$ cat src/rtl/riscv_pipe_pkg.sv
// Shared definitions for the pipeline stall/flush sequencer: state encoding, register
// address widths and the saturating counter helper.
package riscv_pipe_pkg;

  localparam int unsigned REG_ADDR_W = 5;
  localparam logic [REG_ADDR_W-1:0] REG_X0 = 5'd0;

  localparam logic [1:0] ST_RUN     = 2'd0;
  localparam logic [1:0] ST_MC_WAIT = 2'd1;
  localparam logic [1:0] ST_FLUSH   = 2'd2;

  typedef enum logic [1:0] {
    StRun    = ST_RUN,
    StMcWait = ST_MC_WAIT,
    StFlush  = ST_FLUSH
  } stall_state_e;

  localparam int unsigned CNT_W = 8;

  function automatic logic [CNT_W-1:0] sat_inc(input logic [CNT_W-1:0] v);
    return (v == {CNT_W{1'b1}}) ? v : v + CNT_W'(1);
  endfunction

endpackage

$ cat src/rtl/hazard_cmp.sv
// Load-use hazard comparator: flags an ID instruction that reads the register a load in EX
// is about to write. x0 is never a hazard.
module hazard_cmp
  import riscv_pipe_pkg::*;
(
  input  logic [REG_ADDR_W-1:0] id_rs1_i,
  input  logic [REG_ADDR_W-1:0] id_rs2_i,
  input  logic                  id_use_rs2_i,
  input  logic [REG_ADDR_W-1:0] ex_rd_i,
  input  logic                  ex_mem_read_i,
  output logic                  load_use_o
);

  always_comb begin
    load_use_o = ex_mem_read_i && (ex_rd_i != REG_X0) &&
                 ((ex_rd_i == id_rs1_i) || (id_use_rs2_i && (ex_rd_i == id_rs2_i)));
  end

endmodule

$ cat src/rtl/pipeline_stall_ctrl.sv
// Central stall/flush sequencer: prioritises branch flushes, multi-cycle EX waits and
// load-use stalls into PC / IF-ID / ID-EX strobes. STALL_PERF_CNT_EN adds perf counters.
module pipeline_stall_ctrl
  import riscv_pipe_pkg::*;
#(
  parameter int unsigned FLUSH_CYC  = 1,
  parameter int unsigned MC_MAX_CYC = 34
) (
  input  logic                  clk,
  input  logic                  rst_n,
  input  logic [REG_ADDR_W-1:0] id_rs1,
  input  logic [REG_ADDR_W-1:0] id_rs2,
  input  logic                  id_use_rs2,
  input  logic [REG_ADDR_W-1:0] ex_rd,
  input  logic                  ex_mem_read,
  input  logic                  ex_branch_taken,
  input  logic                  mc_start,
  input  logic                  mc_done,
  output logic                  pc_write,
  output logic                  if_id_write,
  output logic                  if_id_flush,
  output logic                  id_ex_bubble,
  output logic                  ex_hold,
  output logic                  mc_timeout,
  output logic [1:0]            state_o
`ifdef STALL_PERF_CNT_EN
  ,
  output logic [31:0]           stall_cycles,
  output logic [31:0]           flush_cycles
`endif
);

  localparam logic [CNT_W-1:0] FlushLoad = CNT_W'(FLUSH_CYC - 1);
  localparam logic [CNT_W-1:0] McLast    = CNT_W'(MC_MAX_CYC - 1);

  stall_state_e     state_q, state_d;
  logic [CNT_W-1:0] cnt_q, cnt_d;
  logic             timeout_q, timeout_d;
  logic             load_use;

  hazard_cmp u_hazard_cmp (
    .id_rs1_i      (id_rs1),
    .id_rs2_i      (id_rs2),
    .id_use_rs2_i  (id_use_rs2),
    .ex_rd_i       (ex_rd),
    .ex_mem_read_i (ex_mem_read),
    .load_use_o    (load_use)
  );

  always_comb begin
    state_d      = state_q;
    cnt_d        = cnt_q;
    timeout_d    = timeout_q;
    pc_write     = 1'b1;
    if_id_write  = 1'b1;
    if_id_flush  = 1'b0;
    id_ex_bubble = 1'b0;
    ex_hold      = 1'b0;
    case (state_q)
      StRun: begin
        if (ex_branch_taken) begin
          if_id_flush  = 1'b1;
          id_ex_bubble = 1'b1;
          state_d      = StFlush;
          cnt_d        = FlushLoad;
        end else if (mc_start) begin
          state_d = StMcWait;
          cnt_d   = '0;
        end else if (load_use) begin
          pc_write     = 1'b0;
          if_id_write  = 1'b0;
          id_ex_bubble = 1'b1;
        end
      end
      StMcWait: begin
        // A completing op releases the pipeline in the same cycle.
        if (mc_done) begin
          state_d = StRun;
          cnt_d   = '0;
        end else begin
          pc_write    = 1'b0;
          if_id_write = 1'b0;
          ex_hold     = 1'b1;
          if (cnt_q >= McLast) begin
            timeout_d = 1'b1;
            state_d   = StRun;
            cnt_d     = '0;
          end else begin
            cnt_d = sat_inc(cnt_q);
          end
        end
      end
      StFlush: begin
        if_id_flush  = 1'b1;
        id_ex_bubble = 1'b1;
        if (ex_branch_taken) begin
          cnt_d = FlushLoad;
        end else if (cnt_q == '0) begin
          state_d = StRun;
        end else begin
          cnt_d = cnt_q - CNT_W'(1);
        end
      end
      default: begin
        state_d = StRun;
        cnt_d   = '0;
      end
    endcase
  end

  always_ff @(posedge clk or negedge rst_n) begin
    if (!rst_n) begin
      state_q   <= StRun;
      cnt_q     <= '0;
      timeout_q <= 1'b0;
    end else begin
      state_q   <= state_d;
      cnt_q     <= cnt_d;
      timeout_q <= timeout_d;
    end
  end

  assign mc_timeout = timeout_q;
  assign state_o    = state_q;

`ifdef STALL_PERF_CNT_EN
  logic [31:0] stall_cnt_q, stall_cnt_d;
  logic [31:0] flush_cnt_q, flush_cnt_d;

  always_comb begin
    stall_cnt_d = stall_cnt_q;
    flush_cnt_d = flush_cnt_q;
    if (!pc_write && (stall_cnt_q != 32'hFFFF_FFFF)) stall_cnt_d = stall_cnt_q + 32'd1;
    if (if_id_flush && (flush_cnt_q != 32'hFFFF_FFFF)) flush_cnt_d = flush_cnt_q + 32'd1;
  end

  always_ff @(posedge clk or negedge rst_n) begin
    if (!rst_n) begin
      stall_cnt_q <= '0;
      flush_cnt_q <= '0;
    end else begin
      stall_cnt_q <= stall_cnt_d;
      flush_cnt_q <= flush_cnt_d;
    end
  end

  assign stall_cycles = stall_cnt_q;
  assign flush_cycles = flush_cnt_q;
`endif

endmodule

$ cat config.mk
export PLATFORM = asap7
export DESIGN_NAME = pipeline_stall_ctrl
export DESIGN_NICKNAME = d
export VERILOG_FILES = /design/src/rtl/riscv_pipe_pkg.sv /design/src/rtl/hazard_cmp.sv /design/src/rtl/pipeline_stall_ctrl.sv
export SDC_FILE = /design/constraint.sdc
export NUM_CORES = 1
export LEC_CHECK = 0
export ABC_CLOCK_PERIOD_IN_PS = 800
export CORE_ASPECT_RATIO = 2
export CORE_UTILIZATION = 40
export CORNER = WC
export CTS_BUF_LIST = BUFx4_ASAP7_75t_R BUFx8_ASAP7_75t_R
export DETAILED_ROUTE_END_ITERATION = 8
export DONT_BUFFER_PORTS = 1
export GPL_TIMING_DRIVEN = 0
export PLACE_DENSITY = 0.64
export SYNTH_ARGS = -nofsm -noshare
export SYNTH_HDL_FRONTEND = slang
export SYNTH_SLANG_ARGS = --single-unit
$ cat constraint.sdc
# times in ps, capacitances in fF
create_clock -name clk -period 800 [get_ports clk]
set_input_delay 160 -clock clk [delete_from_list [all_inputs] [get_ports clk]]
set_output_delay 160 -clock clk [all_outputs]
set_load 3 [all_outputs]
$ cat asap7_excerpts/config.mk
# Some lines of asap7/config.mk
# The design's config.mk overrides what is set with ?=.
export DONT_USE_CELLS          = *x1p*_ASAP7* *xp*_ASAP7*
export DONT_USE_CELLS          += SDF* ICG*
export IO_PLACER_H             ?= M4
export IO_PLACER_V             ?= M5
export PLACE_DENSITY ?= 0.60
export MIN_ROUTING_LAYER       ?= M2
export MIN_CLK_ROUTING_LAYER   ?= M4
export MAX_ROUTING_LAYER       ?= M7
$ cat asap7_excerpts/tech.lef
# Some lines of asap7/lef/asap7_tech_1x_201209.lef
LAYER M2
  TYPE ROUTING ;
  DIRECTION HORIZONTAL ;
  WIDTH 0.018 ;
  PITCH 0.045 0.036 ;
END M2
LAYER M3
  TYPE ROUTING ;
  DIRECTION VERTICAL ;
  PITCH 0.036 ;
  WIDTH 0.018 ;
END M3
LAYER M4
  TYPE ROUTING ;
  DIRECTION HORIZONTAL ;
  PITCH 0.048 ;
  WIDTH 0.024 ;
END M4
LAYER M5
  TYPE ROUTING ;
  DIRECTION VERTICAL ;
  PITCH 0.048 ;
  WIDTH 0.024 ;
END M5
LAYER M6
  TYPE ROUTING ;
  DIRECTION HORIZONTAL ;
  PITCH 0.064 ;
  WIDTH 0.032 ;
END M6
LAYER M7
  TYPE ROUTING ;
  DIRECTION VERTICAL ;
  PITCH 0.064 ;
  WIDTH 0.032 ;
  TYPE ROUTING ;
  DIRECTION VERTICAL ;
END M7
# Some lines of asap7/lef/asap7sc7p5t_28_R_1x_220121a.lef
SITE asap7sc7p5t
  CLASS CORE ;
  SIZE 0.054 BY 0.270 ;
END asap7sc7p5t
$ cat asap7_excerpts/setRC.tcl
# Some lines of asap7/setRC.tcl
# Resistance in kohm and capacitance in fF, per um of wire. Final timing uses extracted values instead.
set_layer_rc -layer M2 -resistance 4.62311E-02 -capacitance 1.84542E-01
set_layer_rc -layer M3 -resistance 3.63251E-02 -capacitance 1.53955E-01
set_layer_rc -layer M4 -resistance 2.03083E-02 -capacitance 1.89434E-01
set_layer_rc -layer M5 -resistance 1.93005E-02 -capacitance 1.71593E-01
set_layer_rc -layer M6 -resistance 1.18619E-02 -capacitance 1.76146E-01
set_layer_rc -layer M7 -resistance 1.25311E-02 -capacitance 1.47030E-01
set_wire_rc -signal -resistance 3.23151E-02 -capacitance 1.73323E-01
set_wire_rc -clock -resistance 5.13971E-02 -capacitance 1.44549E-01
$ cat asap7_excerpts/cells.lib
/* An excerpt, not the whole library; the values are those that the flow read. It holds, for a
   selection of cell families, the type with the most total area after synthesis of the first run.
   Some cells of the worst setup path after synthesis of the first run are included. Delay tables
   are given for some arcs of that path, cut to the rows and columns near its slews and loads. Where
   several tables fit an arc's edges, the slowest sets its delay; tables that set no delay on this
   path are left out. All files have the units and conditions of the first. Everything else is left
   out. */
/* asap7/lib/NLDM/asap7sc7p5t_AO_RVT_SS_nldm_211120.lib.gz */
library (asap7sc7p5t_AO_RVT_SS_nldm_211120) {
  delay_model : table_lookup;
  capacitive_load_unit (1,ff);
  leakage_power_unit : "1pW";
  time_unit : "1ps";
  voltage_unit : "1V";
  input_threshold_pct_fall : 50;
  input_threshold_pct_rise : 50;
  nom_temperature : 100;
  nom_voltage : 0.63;
  output_threshold_pct_fall : 50;
  output_threshold_pct_rise : 50;
  slew_lower_threshold_pct_fall : 10;
  slew_lower_threshold_pct_rise : 10;
  slew_upper_threshold_pct_fall : 90;
  slew_upper_threshold_pct_rise : 90;
  operating_conditions (PVT_0P63V_100C) {
    process : 1;
    temperature : 100;
    voltage : 0.63;
  }
  lu_table_template (delay_template_7x7_x1) {
    variable_1 : input_net_transition;
    variable_2 : total_output_net_capacitance;
  }
  cell (AO21x1_ASAP7_75t_R) {
    area : 0.08748;
    pin (Y) {
      direction : output;
      function : "(A1 * A2) + (B)";
      max_capacitance : 46.08;
      timing () {
        related_pin : "B";
        timing_sense : positive_unate;
        timing_type : combinational;
        when : "(!A1 * A2)";
        cell_rise (delay_template_7x7_x1) {
          index_1 ("20, 40, 80");
          index_2 ("0.72, 1.44, 2.88");
          values ( \
            "25.0036, 29.9268, 39.3891", \
            "30.6768, 35.6699, 45.143", \
            "38.6171, 43.681, 53.1996" \
          );
        }
      }
    }
    pin (A1) {
      direction : input;
      capacitance : 0.514506;
      rise_capacitance : 0.514506;
      fall_capacitance : 0.50706;
    }
    pin (A2) {
      direction : input;
      capacitance : 0.528252;
      rise_capacitance : 0.528014;
      fall_capacitance : 0.528252;
    }
    pin (B) {
      direction : input;
      capacitance : 0.529141;
      rise_capacitance : 0.525341;
      fall_capacitance : 0.529141;
    }
  }
  cell (AOI21x1_ASAP7_75t_R) {
    area : 0.11664;
    pin (Y) {
      direction : output;
      function : "(!A1 * !B) + (!A2 * !B)";
      max_capacitance : 23.04;
      timing () {
        related_pin : "A1";
        timing_sense : negative_unate;
        timing_type : combinational;
        cell_fall (delay_template_7x7_x1) {
          index_1 ("20, 40");
          index_2 ("2.88, 5.76");
          values ( \
            "25.5205, 38.274", \
            "32.6028, 45.2972" \
          );
        }
      }
    }
    pin (A1) {
      direction : input;
      capacitance : 1.02945;
      rise_capacitance : 1.02081;
      fall_capacitance : 1.02945;
    }
    pin (A2) {
      direction : input;
      capacitance : 0.885352;
      rise_capacitance : 0.885352;
      fall_capacitance : 0.883103;
    }
    pin (B) {
      direction : input;
      capacitance : 1.06635;
      rise_capacitance : 1.06635;
      fall_capacitance : 1.06424;
    }
  }
}
/* asap7/lib/NLDM/asap7sc7p5t_INVBUF_RVT_SS_nldm_220122.lib.gz */
library (asap7sc7p5t_INVBUF_RVT_SS_nldm_211120) {
  lu_table_template (delay_template_7x7_x1) {
    variable_1 : input_net_transition;
    variable_2 : total_output_net_capacitance;
  }
  cell (BUFx2_ASAP7_75t_R) {
    area : 0.0729;
    pin (Y) {
      direction : output;
      function : "A";
      max_capacitance : 92.16;
      timing () {
        related_pin : "A";
        timing_sense : positive_unate;
        timing_type : combinational;
        cell_fall (delay_template_7x7_x1) {
          index_1 ("40, 80, 160");
          index_2 ("1.44, 2.88, 5.76");
          values ( \
            "39.9892, 44.6455, 52.5143", \
            "51.0861, 56.051, 64.2226", \
            "65.5947, 71.0918, 79.6918" \
          );
        }
      }
    }
    pin (A) {
      direction : input;
      capacitance : 0.5065;
      rise_capacitance : 0.5065;
      fall_capacitance : 0.506375;
    }
  }
}
/* asap7/lib/NLDM/asap7sc7p5t_OA_RVT_SS_nldm_211120.lib.gz */
library (asap7sc7p5t_OA_RVT_SS_nldm_211120) {
  cell (OA211x2_ASAP7_75t_R) {
    area : 0.11664;
    leakage_power () {
      value : 2244.72;
    }
    pin (Y) {
      direction : output;
      function : "(A1 * B * C) + (A2 * B * C)";
      max_capacitance : 92.16;
    }
    pin (A1) {
      direction : input;
      capacitance : 0.452518;
      rise_capacitance : 0.450054;
      fall_capacitance : 0.452518;
    }
    pin (A2) {
      direction : input;
      capacitance : 0.481403;
      rise_capacitance : 0.481403;
      fall_capacitance : 0.480953;
    }
    pin (B) {
      direction : input;
      capacitance : 0.364942;
      rise_capacitance : 0.364942;
      fall_capacitance : 0.359935;
    }
    pin (C) {
      direction : input;
      capacitance : 0.375156;
      rise_capacitance : 0.375156;
      fall_capacitance : 0.368269;
    }
  }
}
/* asap7/lib/NLDM/asap7sc7p5t_SEQ_RVT_SS_nldm_220123.lib */
library (asap7sc7p5t_SEQ_RVT_SS_nldm_220123) {
  cell (DFFASRHQNx1_ASAP7_75t_R) {
    area : 0.37908;
    leakage_power () {
      value : 4004.39;
    }
    pin (QN) {
      direction : output;
      function : "IQN";
      max_capacitance : 46.08;
    }
    pin (CLK) {
      direction : input;
      capacitance : 0.433982;
      rise_capacitance : 0.433982;
      fall_capacitance : 0.433396;
    }
    pin (D) {
      direction : input;
      capacitance : 0.527811;
      rise_capacitance : 0.527811;
      fall_capacitance : 0.521693;
    }
    pin (RESETN) {
      direction : input;
      capacitance : 0.704025;
      rise_capacitance : 0.704025;
      fall_capacitance : 0.701066;
    }
    pin (SETN) {
      direction : input;
      capacitance : 1.02641;
      rise_capacitance : 1.02641;
      fall_capacitance : 1.0259;
    }
    ff (IQN,IQNN) {
      clear : "!SETN";
      clocked_on : "CLK";
      next_state : "!D";
      preset : "!RESETN";
    }
  }
}
/* asap7/lib/NLDM/asap7sc7p5t_SIMPLE_RVT_SS_nldm_211120.lib.gz */
library (asap7sc7p5t_SIMPLE_RVT_SS_nldm_211120) {
  lu_table_template (delay_template_7x7_x1) {
    variable_1 : input_net_transition;
    variable_2 : total_output_net_capacitance;
  }
  cell (AND4x1_ASAP7_75t_R) {
    area : 0.10206;
    pin (Y) {
      direction : output;
      function : "(A * B * C * D)";
      max_capacitance : 46.08;
      timing () {
        related_pin : "C";
        timing_sense : positive_unate;
        timing_type : combinational;
        cell_rise (delay_template_7x7_x1) {
          index_1 ("5, 10, 20");
          index_2 ("0.72, 1.44, 2.88");
          values ( \
            "42.6925, 49.1964, 60.2025", \
            "43.8731, 50.4085, 61.403", \
            "45.9436, 52.4657, 63.4462" \
          );
        }
      }
    }
    pin (A) {
      direction : input;
      capacitance : 0.553061;
      rise_capacitance : 0.552403;
      fall_capacitance : 0.553061;
    }
    pin (B) {
      direction : input;
      capacitance : 0.510941;
      rise_capacitance : 0.510941;
      fall_capacitance : 0.502132;
    }
    pin (C) {
      direction : input;
      capacitance : 0.507309;
      rise_capacitance : 0.507309;
      fall_capacitance : 0.496968;
    }
    pin (D) {
      direction : input;
      capacitance : 0.526481;
      rise_capacitance : 0.526481;
      fall_capacitance : 0.514802;
    }
  }
  cell (AND5x1_ASAP7_75t_R) {
    area : 0.11664;
    pin (Y) {
      direction : output;
      function : "(A * B * C * D * E)";
      max_capacitance : 368.64;
      timing () {
        related_pin : "E";
        timing_sense : positive_unate;
        timing_type : combinational;
        cell_rise (delay_template_7x7_x1) {
          index_1 ("10, 20, 40");
          index_2 ("5.76, 11.52");
          values ( \
            "92.8957, 130.662", \
            "94.8604, 132.645", \
            "98.1136, 135.908" \
          );
        }
      }
    }
    pin (A) {
      direction : input;
      capacitance : 0.481024;
      rise_capacitance : 0.479277;
      fall_capacitance : 0.481024;
    }
    pin (B) {
      direction : input;
      capacitance : 0.433086;
      rise_capacitance : 0.433086;
      fall_capacitance : 0.423627;
    }
    pin (C) {
      direction : input;
      capacitance : 0.431762;
      rise_capacitance : 0.431762;
      fall_capacitance : 0.420615;
    }
    pin (D) {
      direction : input;
      capacitance : 0.431474;
      rise_capacitance : 0.431474;
      fall_capacitance : 0.420947;
    }
    pin (E) {
      direction : input;
      capacitance : 0.469494;
      rise_capacitance : 0.469494;
      fall_capacitance : 0.456673;
    }
  }
  cell (XNOR2x2_ASAP7_75t_R) {
    area : 0.16038;
    leakage_power () {
      value : 3279.96;
    }
    pin (Y) {
      direction : output;
      function : "(A * B) + (!A * !B)";
      max_capacitance : 92.16;
      timing () {
        related_pin : "A";
        timing_sense : negative_unate;
        timing_type : combinational;
        when : "!B";
        cell_rise (delay_template_7x7_x1) {
          index_1 ("5, 10");
          index_2 ("1.44, 2.88");
          values ( \
            "43.5186, 48.7581", \
            "44.8623, 50.1019" \
          );
        }
      }
    }
    pin (A) {
      direction : input;
      capacitance : 0.902191;
      rise_capacitance : 0.901377;
      fall_capacitance : 0.902191;
    }
    pin (B) {
      direction : input;
      capacitance : 0.858791;
      rise_capacitance : 0.858791;
      fall_capacitance : 0.773648;
    }
  }
}
---- Word level (Yosys, flattened, before mapping) ----
Index checks and enable logic that the tools add are counted.
word-level totals
  logic and storage cells ................. 56
  input port bits ......................... 22
  register bits after elaboration ......... 11
  output and inout bits ................... 8
cells by class
  order comparisons ....................... 1
  reduce and logical (&&, ||, !) cells .... 10
  muxes and demuxes ....................... 28
  add/sub/neg operators ................... 2
  bitwise logic cells ..................... 1
  equality and inequality tests ........... 11
operator list
  operator                                                               count
  8-bit 2-to-1 mux                                                       7
  8-bit one-hot mux with 3 select lines                                  1
  2-bit 2-to-1 mux                                                       6
  5-bit equality test                                                    2
  1-bit 2-to-1 mux                                                       10
  3-bit inequality test, second input constant                           3
  8-bit by 1-bit adder with 8-bit output, second input constant          1
  8-bit equality test, second input constant                             1
  8-bit by 6-bit >= comparator with 1-bit output, second input constant  1
  8-bit logical NOT                                                      1
  8-bit by 1-bit subtractor with 8-bit output, second input constant     1
  1-bit one-hot mux with 2 select lines                                  3
  2-bit one-hot mux with 3 select lines                                  1
  3-bit AND reduction                                                    2
  5-bit nonzero test                                                     1
  2-bit inequality test, second input constant                           2
  4-bit inequality test, second input constant                           1
  4-bit AND reduction                                                    1
  1-bit logical AND                                                      3
  2-bit by 1-bit equality test with 1-bit output, second input constant  1
  2-bit equality test, second input constant                             1
  2-bit logical NOT                                                      1
  1-bit logical OR                                                       1
  1-bit inverter                                                         1

---- Logic depth before layout (Yosys ltp) ----
Gate-level depths: netlist of the first run.
  word-level depth ........................ 8
  mapped depth ............................ 8
  mapped depth without buffers ............ 5

---- Hierarchy ----
Synthesis of the first run repeated with hierarchy kept, for this count alone.
unflattened totals
  cells, all modules ...................... 113
  area total of the unflattened synthesis .. 14.551 µm²
modules (own cells, without submodules)
  module               area an instance (µm²)  cells an instance  times used  seq. area each (µm²)
  pipeline_stall_ctrl  12.189                  97                 1           4.170
  hazard_cmp           2.362                   16                 1           0.000

---- Least setup slack after synthesis of the first run ----
OpenSTA, ideal clock, no wires.
  path type ............................... input to output
  from .................................... in ex_rd[0]
  to ...................................... out pc_write
  buffers on the path ..................... 1
  stages on the path ...................... 6
  data required time ...................... 640.0 ps
  arrival ................................. 413.7 ps
  slack ................................... 226.3 ps
  cell sequence ........................... XNOR2x2 > AND5x1 > AO21x1 > AND4x1 > AOI21x1 > BUFx2
between the ends
  cells in the longest elaborated chain, start to end .. 8
  elaborated cells on any way between the ends .. 11
  those cells by class .................... eq/ne: 2; mux: 4; reduce/logical: 5
ends and longest elaborated chain
  item                                     RTL line                   RTL
  start, declared                          pipeline_stall_ctrl.sv:14  input logic [REG_ADDR_W-1:0] ex_rd,
  5-bit equality test                      hazard_cmp.sv:16           ((ex_rd_i == id_rs1_i) || (id_use_rs2_i && (ex_rd_i == id_rs2_i)));
  1-bit logical AND                        hazard_cmp.sv:16
  1-bit logical OR                         hazard_cmp.sv:16
  1-bit logical AND *                      hazard_cmp.sv:15           load_use_o = ex_mem_read_i && (ex_rd_i != REG_X0) &&
  1-bit 2-to-1 mux * (3 in series)         n/a
  1-bit one-hot mux with 2 select lines *  n/a
  end, declared                            pipeline_stall_ctrl.sv:19  output logic pc_write,
Every way passes the cells marked *; elsewhere a longest branch is shown, timed or not.

---- Final worst setup path of the first run ----
Ends and elaborated chain as after synthesis.

---- The excerpt's cells in the synthesized netlist of the first run ----
instances and area
  library cell                   count  total area (µm²)
  DFFASRHQNx1                    11     4.170
  XNOR2x2                        10     1.604
  OA211x2                        6      0.700
  AO21x1                         5      0.437
  AND4x1                         4      0.408
  AOI21x1                        3      0.350
  BUFx2                          2      0.146
  AND5x1                         1      0.117
  types not in the excerpt (27)  65     6.605
  all cells                      107    14.536

---- Slew, load and delay along the worst setup path after synthesis of the first run ----
OpenSTA, ideal clock, no wires.
start of the path
  path type ............................... input to output
  input arrival ........................... 160.0 ps
arc by arc
  library cell  timing arc  edge in and out  input transition (ps)  fanout  output load (fF)  arc delay (ps)  arrival at the output (ps)
  XNOR2x2       A->Y        fall->rise       0.0                    1       0.47              38.6            198.6
  AND5x1        E->Y        rise->rise       13.2                   1       0.53              59.2            257.8
  AO21x1        B->Y        rise->rise       22.8                   1       0.51              24.3            282.2
  AND4x1        C->Y        rise->rise       14.5                   2       1.55              52.2            334.3
  AOI21x1       A1->Y       rise->fall       34.5                   2       3.51              33.4            367.7
  BUFx2         A->Y        fall->fall       43.4                   1       3.00              45.9            413.7
at the end point
  arrival ................................. 413.7 ps
  data required time ...................... 640.0 ps
  slack ................................... 226.3 ps

==> impl_metrics.env, run 1 <==
export IMPL_status="finished clean"
export IMPL_die_height_um=10.52
export IMPL_layout_cells_non_filler=183
export IMPL_gp_congestion=0.5682
export IMPL_finalCritPeriodShare_pct=72.87
export IMPL_fmax_ghz=1.715
export IMPL_cts_sinks=11
export IMPL_root_buffer="BUFx4"
export IMPL_yosys_top_cells_area="DFFASRHQNx1 (29%), XNOR2x2 (11%), OA211x2 (4.8%)"
export IMPL_clkSlewWorstSetupHoldPaths_ps=25
export IMPL_synthCells=107
export IMPL_max_slew_worst_pin_slew_ps=110.8
export IMPL_ys_ff_latch=11
export IMPL_syn_avg_cell_area_um2=0.1359
export IMPL_fin_nets=144
export IMPL_detail_route_antenna_nets=0
export IMPL_drv_cap=0
export IMPL_crit_path_max_incr_delay_ps=60
export IMPL_peakVddDrop_v=0.001333
export IMPL_cp_arrival_ps=423
export IMPL_timing_hold_ws_ps=55.01
export IMPL_grt_max_degree=12
export IMPL_maxSlewHeadroom_pct=65.37
export IMPL_clk_latency_ps=69
export IMPL_final_common_cell="INVx1"
export IMPL_slowest_stage="AND5x1"
export IMPL_syn_area_um2=14.54
export IMPL_netlist_top_cell_by_area="DFFASRHQNx1"
export IMPL_layout_common_cells="INVx1 (12), DFFASRHQNx1 (11), TIEHIx1 (11), XNOR2x2 (10), AND3x1 (7)"
export IMPL_postCtsSetupBuffers=0
export IMPL_drive_above_1_share_pct=37.19
export IMPL_hp_class="in -> async"
export IMPL_async_flop_share_pct=100.0
export IMPL_worst_setup_path_end_kind="output port"
export IMPL_cts_tree="done"
export IMPL_tns_ps=0
export IMPL_period_needed_ps=582.9
export IMPL_r2r_start="cnt_q[0]"
export IMPL_regArea_um2=4.170
export IMPL_place_inst=179
export IMPL_comb_power_share_pct=61.2
export IMPL_dp_hpwl_um=254.1
export IMPL_drv_slew=0
export IMPL_p_leak_uw=0.1571
export IMPL_grt_setup_unrepaired="no"
export IMPL_multi_input_area_um2=9.025
export IMPL_postRouteWirelength_um=307
export IMPL_critPathLaunchType="input port"
export IMPL_io_buffer_count=0
export IMPL_synth_ff_type="DFFASRHQNx1"
export IMPL_ctsHoldBuffers=0
export IMPL_overflow=0
export IMPL_rows=31
export IMPL_initial_utilization_pct=41.23
export IMPL_setup_violations=0
export IMPL_post_drt_wl_per_cell_um=1.678
export IMPL_drcViolationCount=0
export IMPL_synth_warnings=1
export IMPL_p_seq_share_pct=25.5
export IMPL_first_global_vias=1063
export IMPL_p_per_area_mw_per_mm2=4956
export IMPL_hold_viol=0
export IMPL_die_width_um=6.262
export IMPL_cts_resized_gates=0
export IMPL_yosysTopAreaCellShare_pct=28.69
export IMPL_pin_count=30
export IMPL_final_area_um2=17.19
export IMPL_cts_htree_levels=1
export IMPL_crit_chain="XNOR2x2 -> AND5x1 -> AO21x1 -> AND4x1 -> AOI21x1 -> BUFx2"
export IMPL_num_antenna_cells=0
export IMPL_first_iter_violations=35
export IMPL_ys_types=35
export IMPL_crit_path_start="ex_rd[0]"
export IMPL_p_sw_share_pct=38.65
export IMPL_grt_use_total_pct=6.016
export IMPL_place_area_um2=16.78
export IMPL_internal_power_uw=52.11
export IMPL_dieArea_um2=65.90
export IMPL_cp_data_required_time_ps=640
export IMPL_power_uw=85.20
export IMPL_grt_pass1_wl_um=474
export IMPL_area_growth_syn_to_layout_pct=18.26
export IMPL_via_per_inst=5.749
export IMPL_path_class="in -> out"
export IMPL_fillers=177
export IMPL_seq_area_frac_synth_pct=28.69
export IMPL_coreArea_um2=35.25
export IMPL_cts_buffers=3
export IMPL_p_switching_uw=32.93
export IMPL_vias=1052
export IMPL_clk_path_buf_depth=2
export IMPL_pwr_share_clk_pct=13.3
export IMPL_path_max_fanout=3
export IMPL_fin_skew_ps=3.066
export IMPL_firstDrtPassIters=4
-- power by group through the flow --
stage          clock [µW]  combinational (µW)  sequential, µW
6_report             11.3                52.2            21.7
5_1_grt              11.9                54.2            22.1
4_1_cts              11.4                52.1            21.6
3_5_place_dp            0                51.9            21.9
3_3_place_gp            0                51.5            21.7
2_1_floorplan           0                48.1            20.8
-- worst max-delay path, delay by kind of cell --
family / cells / cell delay (ps)
AO/OA/AOI/OAI: 2 / 61
XOR/XNOR: 1 / 39
buffers and inverters: 1 / 47
AND/OR/NAND/NOR: 2 / 114
-- area by class of cell --
cell class                      count  area share, %
Tap cell                           62          10.52
Clock buffer                        4          2.375
Buffer                              6          3.732
Tie cell                           11          2.799
Inverter                           14          3.817
Multi-Input combinational cell     75          52.50
Sequential cell                    11          24.26
-- Yosys cell counts (2+ instances only) --
cell type,n
OA211x2,6
AO32x1,2
OAI21x1,2
NAND2x1,5
AND3x1,7
DFFASRHQNx1,11
NOR2x1,2
AO21x1,5
AO22x1,2
OR3x1,2
AND2x2,3
AND4x1,4
OA21x2,5
XNOR2x2,10
XOR2x2,4
AOI21x1,3
BUFx2,2
AO221x1,3
BUFx6f,2
INVx1,12
-- layer usage --
metal  routed length (µm)  GRT usage [%]  up-vias
M7                      0              0        -
M6                      0              0        0
M5                     14          2.333        0
M4                     36          3.934       13
M3                    172          13.65       59
M2                     84          9.016      580
M1                      -              -      400
-- cell families (layout without fill, tap and decap cells) --
kind of cell / after synthesis / count (layout) / share of synthesized area [%]
compound gates: 31 / 31 / 25.48
simple gates: 30 / 30 / 21.16
buf+inv: 20 / 24 / 8.927
xor+xnor: 14 / 14 / 15.45
flops: 11 / 11 / 28.69
other cells: 1 / 11 / 0.3009
-- per-stage QoR --
| stage | utilization [%] | setup slack, ps |
|---|---|---|
| after floorplan | - | 226.3 |
| after global placement | 47.60 | 213.9 |
| after detailed placement | 47.60 | 215.8 |
| after CTS | 48.76 | 214.5 |
| after global routing | 48.76 | 208.7 |
| final | 48.76 | 217.1 |
-- worst paths after layout --
check | endpoint | slack (ps) | depth (start not counted)
hold / removal | cnt_q[6] | 55 | 0
setup / recovery | pc_write | 217 | 6
max in group asynchronous | cnt_q[3] | 726 | 0
setup reg to reg | cnt_q[3] | 320 | 6
hold reg to reg | mc_timeout | 81 | 1
min in group clk | mc_timeout | 81 | 1
-- sequential cells by signal, indices dropped and copies added (netlist names) --
| signal | count |
|---|---|
| mc_timeout | 1 |
| state_o | 2 |
| cnt_q | 8 |
Note: power is estimated with default switching activity, not from simulation.
==> inputs of run 2 (changes only) <==
--- a/config.mk
+++ b/config.mk
@@ -5,7 +5,7 @@
 export SDC_FILE = /design/constraint.sdc
 export NUM_CORES = 1
 export LEC_CHECK = 0
-export ABC_CLOCK_PERIOD_IN_PS = 800
+export ABC_CLOCK_PERIOD_IN_PS = 510
 export CORE_ASPECT_RATIO = 2
 export CORE_UTILIZATION = 40
 export CORNER = WC
@@ -13,7 +13,7 @@
 export DETAILED_ROUTE_END_ITERATION = 8
 export DONT_BUFFER_PORTS = 1
 export GPL_TIMING_DRIVEN = 0
-export PLACE_DENSITY = 0.64
+export PLACE_DENSITY = 0.66
 export SYNTH_ARGS = -nofsm -noshare
 export SYNTH_HDL_FRONTEND = slang
 export SYNTH_SLANG_ARGS = --single-unit
==> constraint.sdc (replaced) <==
# times in ps, capacitances in fF
create_clock -name clk -period 510 [get_ports clk]
set_input_delay 102 -clock clk [delete_from_list [all_inputs] [get_ports clk]]
set_output_delay 102 -clock clk [all_outputs]
set_load 3 [all_outputs]
==> run 2 against run 1 <==
Compared with the run above:
- die area unchanged
- sequential power up 56%
- combinational power up 58%
- non-clock buffer count up 1
- power up 58%
- clock skew down 0.82 ps
- global-route usage up 0.33 points
- clock power up 60%
- cell area up 0.51%
- highest routed layer unchanged
- register-to-register slack worse by 290 ps
==> impl_metrics.env, run 2 (synthesized netlist as in run 1, its figures left out) <==
export IMPL_detail_route_antenna_nets=0
export IMPL_initial_utilization_pct=41.23
export IMPL_cp_data_required_time_ps=408
export IMPL_clkSlewWorstSetupHoldPaths_ps=24
export IMPL_area_growth_syn_to_layout_pct=18.86
export IMPL_final_common_cell="INVx1"
export IMPL_post_drt_wl_per_cell_um=1.696
export IMPL_r2r_setup_slack_ps=33
export IMPL_max_slew_worst_pin_slew_ps=104.7
export IMPL_dieArea_um2=65.90
export IMPL_peakVddDrop_v=0.002015
export IMPL_fin_nets=145
export IMPL_path_class="reg -> out"
export IMPL_postRouteWirelength_um=312
export IMPL_num_antenna_cells=0
export IMPL_pin_count=30
export IMPL_dp_hpwl_um=259.7
export IMPL_rows=31
export IMPL_die_height_um=10.52
export IMPL_setup_violations=0
export IMPL_grt_use_total_pct=6.344
export IMPL_drive_above_1_share_pct=37.70
export IMPL_fin_skew_ps=2.250
export IMPL_cts_htree_levels=1
export IMPL_cts_buffers=3
export IMPL_coreArea_um2=35.25
export IMPL_cts_sinks=11
export IMPL_io_buffer_count=0
export IMPL_internal_power_uw=81.85
export IMPL_period_needed_ps=496.9
export IMPL_place_inst=179
export IMPL_drv_cap=0
export IMPL_p_switching_uw=52.30
export IMPL_fillers=181
export IMPL_hold_viol=0
export IMPL_status="finished clean"
export IMPL_clk_path_buf_depth=2
export IMPL_path_max_fanout=7
export IMPL_tns_ps=0
export IMPL_worst_setup_path_end_kind="output port"
export IMPL_p_per_area_mw_per_mm2=7774
export IMPL_top_register="cnt_q"
export IMPL_largest_register_ffs=8
export IMPL_layout_cells_non_filler=184
export IMPL_drv_slew=0
export IMPL_postCtsSetupBuffers=0
export IMPL_first_global_vias=1088
export IMPL_p_leak_uw=0.1589
export IMPL_ff2ff_path_depth=6
export IMPL_overflow=0
export IMPL_cp_arrival_ps=395
export IMPL_finalCritPeriodShare_pct=97.42
export IMPL_die_width_um=6.262
export IMPL_firstDrtPassIters=4
export IMPL_p_seq_share_pct=25.2
export IMPL_vias=1096
export IMPL_fmax_ghz=2.013
export IMPL_grt_max_degree=12
export IMPL_via_per_inst=5.957
export IMPL_pwr_share_clk_pct=13.5
export IMPL_first_iter_violations=14
export IMPL_hp_class="in -> async"
export IMPL_layout_common_cells="INVx1 (12), DFFASRHQNx1 (11), TIEHIx1 (11), XNOR2x2 (10), AND3x1 (7)"
export IMPL_gp_congestion=0.5506
export IMPL_grt_pass1_wl_um=493
export IMPL_drcViolationCount=0
export IMPL_grt_setup_unrepaired="no"
export IMPL_cts_tree="done"
export IMPL_clk_latency_ps=69
export IMPL_maxSlewHeadroom_pct=67.28
export IMPL_comb_power_share_pct=61.3
export IMPL_root_buffer="BUFx4"
export IMPL_p_sw_share_pct=38.94
export IMPL_critPathLaunchType="flip-flop"
## run 2: cell count changes in the layout (fill, tap and decap cells not counted)
cell / previous run / this run
INVx2: 1 / 0
INVx3: 1 / 2
BUFx2: 2 / 3
## run 2: power groups by stage
stage,clock (µW),combinational (µW),sequential (µW)
global placement,0,81.0,34.0
global route,19.0,86.0,34.4
CTS,18.2,82.3,33.7
detailed placement,0,81.5,34.1
floorplan,0,75.4,32.6
finish,18.1,82.4,33.8
## run 2: final timing paths
check / start / end
setup reg to reg: cnt_q[0] / cnt_q[3]
min in group clk: mc_start / state_o[0]
hold / removal: rst_n / cnt_q[2]
max in group asynchronous: rst_n / state_o[1]
setup / recovery: state_o[0] / pc_write
hold reg to reg: mc_timeout / mc_timeout
## run 2: routing by layer
metal	routed length, µm	global-route usage (%)	part of all wire (%)
M7	0	0	0
M6	0	0	0
M5	10	2.963	3.2
M4	32	3.451	10
M3	180	14.39	58
M2	88	9.635	28
## run 2: cell type report
type,instances,area (µm²),area share (%)
flip-flops and latches,11,4.170,24.14
plain buffers,6,0.6415,3.713
multi-input cells,75,9.025,52.24
well taps,62,1.808,10.46
repair buffers,1,0.07290,0.4219
clock buffers,4,0.4082,2.363
inverters,14,0.6707,3.882
tie cells,11,0.4811,2.785
## run 2: worst max-delay path, stage by stage (launching register included)
cell         delay (ps)
DFFASRHQNx1          87
BUFx3                44
INVx3                26
AND3x1               44
BUFx4f               41
AOI21x1              33
BUFx2                48
## run 2: what timing repair did
action                                 CTS  global route
gates resized for setup                  0             1
setup endpoints to repair                0             1
endpoints found under the hold margin   11             0
hold buffers                             1             0
## run 2: stage by stage
step | worst slack [ps] | power [µW] | hold WS [ps] | utilization, % | area [µm²]
detailed placement | 40.17 | 115.6 | 74.13 | 47.60 | 16.78
global placement | 39.57 | 115.0 | 74.11 | 47.60 | 16.78
floorplan | 52.31 | 108.0 | 73.75 | - | 14.97
CTS | 4.729 | 134.2 | 34.01 | 48.97 | 17.26
global route | 4.464 | 139.4 | 34.47 | 49.01 | 17.28
finish | 13.15 | 134.3 | 33.73 | 49.01 | 17.28
==> inputs of run 3 (changes only) <==
--- a/config.mk
+++ b/config.mk
@@ -5,6 +5,7 @@
 export SDC_FILE = /design/constraint.sdc
 export NUM_CORES = 1
 export LEC_CHECK = 0
+export ABC_AREA = 1
 export ABC_CLOCK_PERIOD_IN_PS = 510
 export CORE_ASPECT_RATIO = 2
 export CORE_UTILIZATION = 40
==> run 3 against run 2 <==
Compared with the run above:
- cell area up 13%
- via count up 2.4%
- non-clock buffer count down 2
- sequential cell count unchanged
- clock power about the same
- first-iteration DRC count down 43%
- clock skew up 0.29 ps
- worst setup slack worse by 0.73 ps
- global-route usage down 0.63 points
- die area up 11%
- power up 33%
- critical path type unchanged
- highest routed layer unchanged
==> impl_metrics.env, run 3 <==
export IMPL_worst_path_buf_inv=4
export IMPL_timing_hold_ws_ps=34.56
export IMPL_final_area_um2=19.57
export IMPL_top_register="cnt_q"
export IMPL_finalCritPeriodShare_pct=97.57
export IMPL_p_leak_uw=0.1934
export IMPL_slowest_stage="DFFASRHQNx1"
export IMPL_vias=1122
export IMPL_detail_route_antenna_nets=0
export IMPL_gp_congestion=0.5827
export IMPL_cp_arrival_ps=396
export IMPL_cts_sinks=11
export IMPL_syn_avg_cell_area_um2=0.1257
export IMPL_first_global_vias=1168
export IMPL_fmax_ghz=2.010
export IMPL_post_drt_wl_per_cell_um=1.449
export IMPL_seq_area_frac_synth_pct=24.93
export IMPL_power_uw=178.3
export IMPL_syn_area_um2=16.72
export IMPL_grt_max_degree=12
export IMPL_fin_skew_ps=2.538
export IMPL_tns_ps=0
export IMPL_largest_register_ffs=8
export IMPL_die_height_um=11.14
export IMPL_postRouteWirelength_um=310
export IMPL_num_antenna_cells=0
export IMPL_crit_chain="BUFx4f -> INVx3 -> AND3x1 -> BUFx3 -> AOI21x1 -> BUFx2"
export IMPL_yosys_top_cells_area="DFFASRHQNx1 (25%), XOR2x2 (8.6%), OAI21x1 (7.7%)"
export IMPL_firstDrtPassIters=3
export IMPL_postCtsSetupBuffers=0
export IMPL_worst_setup_path_end_kind="output port"
export IMPL_status="finished clean"
export IMPL_clkSlewWorstSetupHoldPaths_ps=24
export IMPL_critPathLaunchType="flip-flop"
export IMPL_path_class="reg -> out"
export IMPL_clk_path_buf_depth=2
export IMPL_clk_latency_ps=69
export IMPL_peakVddDrop_v=0.002509
export IMPL_fin_nets=171
export IMPL_layout_common_cells="INVx1 (17), NOR2x1 (12), OAI21x1 (11), DFFASRHQNx1 (11), TIEHIx1 (11)"
export IMPL_initial_utilization_pct=41.38
export IMPL_io_buffer_count=0
export IMPL_grt_use_total_pct=5.709
export IMPL_area_growth_syn_to_layout_pct=17.00
export IMPL_drv_slew=0
export IMPL_drv_cap=0
export IMPL_synthCells=133
export IMPL_drive_above_1_share_pct=33.78
export IMPL_via_per_inst=5.243
export IMPL_synth_warnings=1
export IMPL_setup_violations=0
export IMPL_drcViolationCount=0
export IMPL_yosysTopAreaCellShare_pct=24.93
export IMPL_die_width_um=6.572
export IMPL_netlist_top_cell_by_area="DFFASRHQNx1"
export IMPL_coreArea_um2=40.42
export IMPL_grt_setup_unrepaired="no"
export IMPL_grt_pass1_wl_um=529
export IMPL_hold_viol=0
export IMPL_final_common_cell="INVx1"
export IMPL_root_buffer="BUFx4"
export IMPL_cts_tree="done"
export IMPL_cp_data_required_time_ps=408
export IMPL_ys_ff_latch=11
export IMPL_cts_htree_levels=1
export IMPL_final_util_pct=48.41
export IMPL_p_per_area_mw_per_mm2=9115
export IMPL_first_iter_violations=8
export IMPL_yosysMostFrequentCell="INVx1"
export IMPL_hp_class="in -> async"
export IMPL_maxSlewHeadroom_pct=67.30
export IMPL_async_flop_share_pct=100.0
export IMPL_synth_ff_type="DFFASRHQNx1"
export IMPL_period_needed_ps=497.6
export IMPL_rows=33
export IMPL_place_area_um2=19.09
export IMPL_cts_buffers=3
export IMPL_crit_path_max_incr_delay_ps=92
export IMPL_path_max_fanout=7
export IMPL_pin_count=30
export IMPL_max_slew_worst_pin_slew_ps=104.6
export IMPL_synthTopCellsByCount="INVx1 (17), NOR2x1 (12), DFFASRHQNx1 (11), OAI21x1 (11), NAND2x1 (10)"
export IMPL_critPathTopFamily="buffers and inverters"
export IMPL_dieArea_um2=73.24
export IMPL_ys_types=33
export IMPL_dp_hpwl_um=268.8
export IMPL_overflow=0
run 3: repair_timing:
action / CTS / global route
resized for setup: 0 / 0
hold buffers: 1 / 0
endpoints found under the hold margin: 11 / 0
setup endpoints to repair: 0 / 0
run 3: report_power, final:
part | switching (µW) | leakage (µW) | internal, µW
clock | 6.96 | 0.00660 | 11.0
sequential | 10.7 | 0.0233 | 28.3
combinational | 72.6 | 0.164 | 48.6
total | 90.3 | 0.193 | 87.9
run 3: logic make-up after synthesis:
| kind of cell | share of synthesized area (%) |
|---|---|
| and+or+nand+nor | 28.86 |
| AOI/OAI and AO/OA | 21.97 |
| buffers and inverters | 10.55 |
| other | 0.2616 |
| DFF | 24.93 |
| xor gates and xnor gates | 13.43 |
run 3: per-layer routing:
metal	global-route usage, %	wire [µm]
M7	0	0
M6	0	0
M5	2.883	12
M4	2.864	37
M3	12.38	173
M2	9.504	87
run 3: area by class of cell:
class	count	area (µm²)
Sequential cell	11	4.170
Fill cell	226	20.85
Inverter	24	1.225
Tap cell	66	1.925
Buffer	4	0.5395
Clock buffer	4	0.4082
Tie cell	11	0.4811
Multi-Input combinational cell	93	10.75
Timing Repair Buffer	1	0.07290
run 3: final timing paths:
path                       slack [ps]          to            start  depth (start not counted)
setup / recovery                   12    pc_write       state_o[0]                          6
hold / removal                     35    cnt_q[0]            rst_n                          1
setup reg to reg                   74    cnt_q[3]       state_o[1]                          8
hold reg to reg                    81  mc_timeout       mc_timeout                          1
max in group asynchronous         454  mc_timeout            rst_n                          1
min in group clk                   55  state_o[0]  ex_branch_taken                          2
run 3: stage by stage:
stage          worst slack (ps)  instances
2_1_floorplan             86.89        143
3_3_place_gp              75.19        209
3_5_place_dp              74.83        209
4_1_cts                   11.73        214
5_1_grt                   2.243        214
6_report                  12.42        214
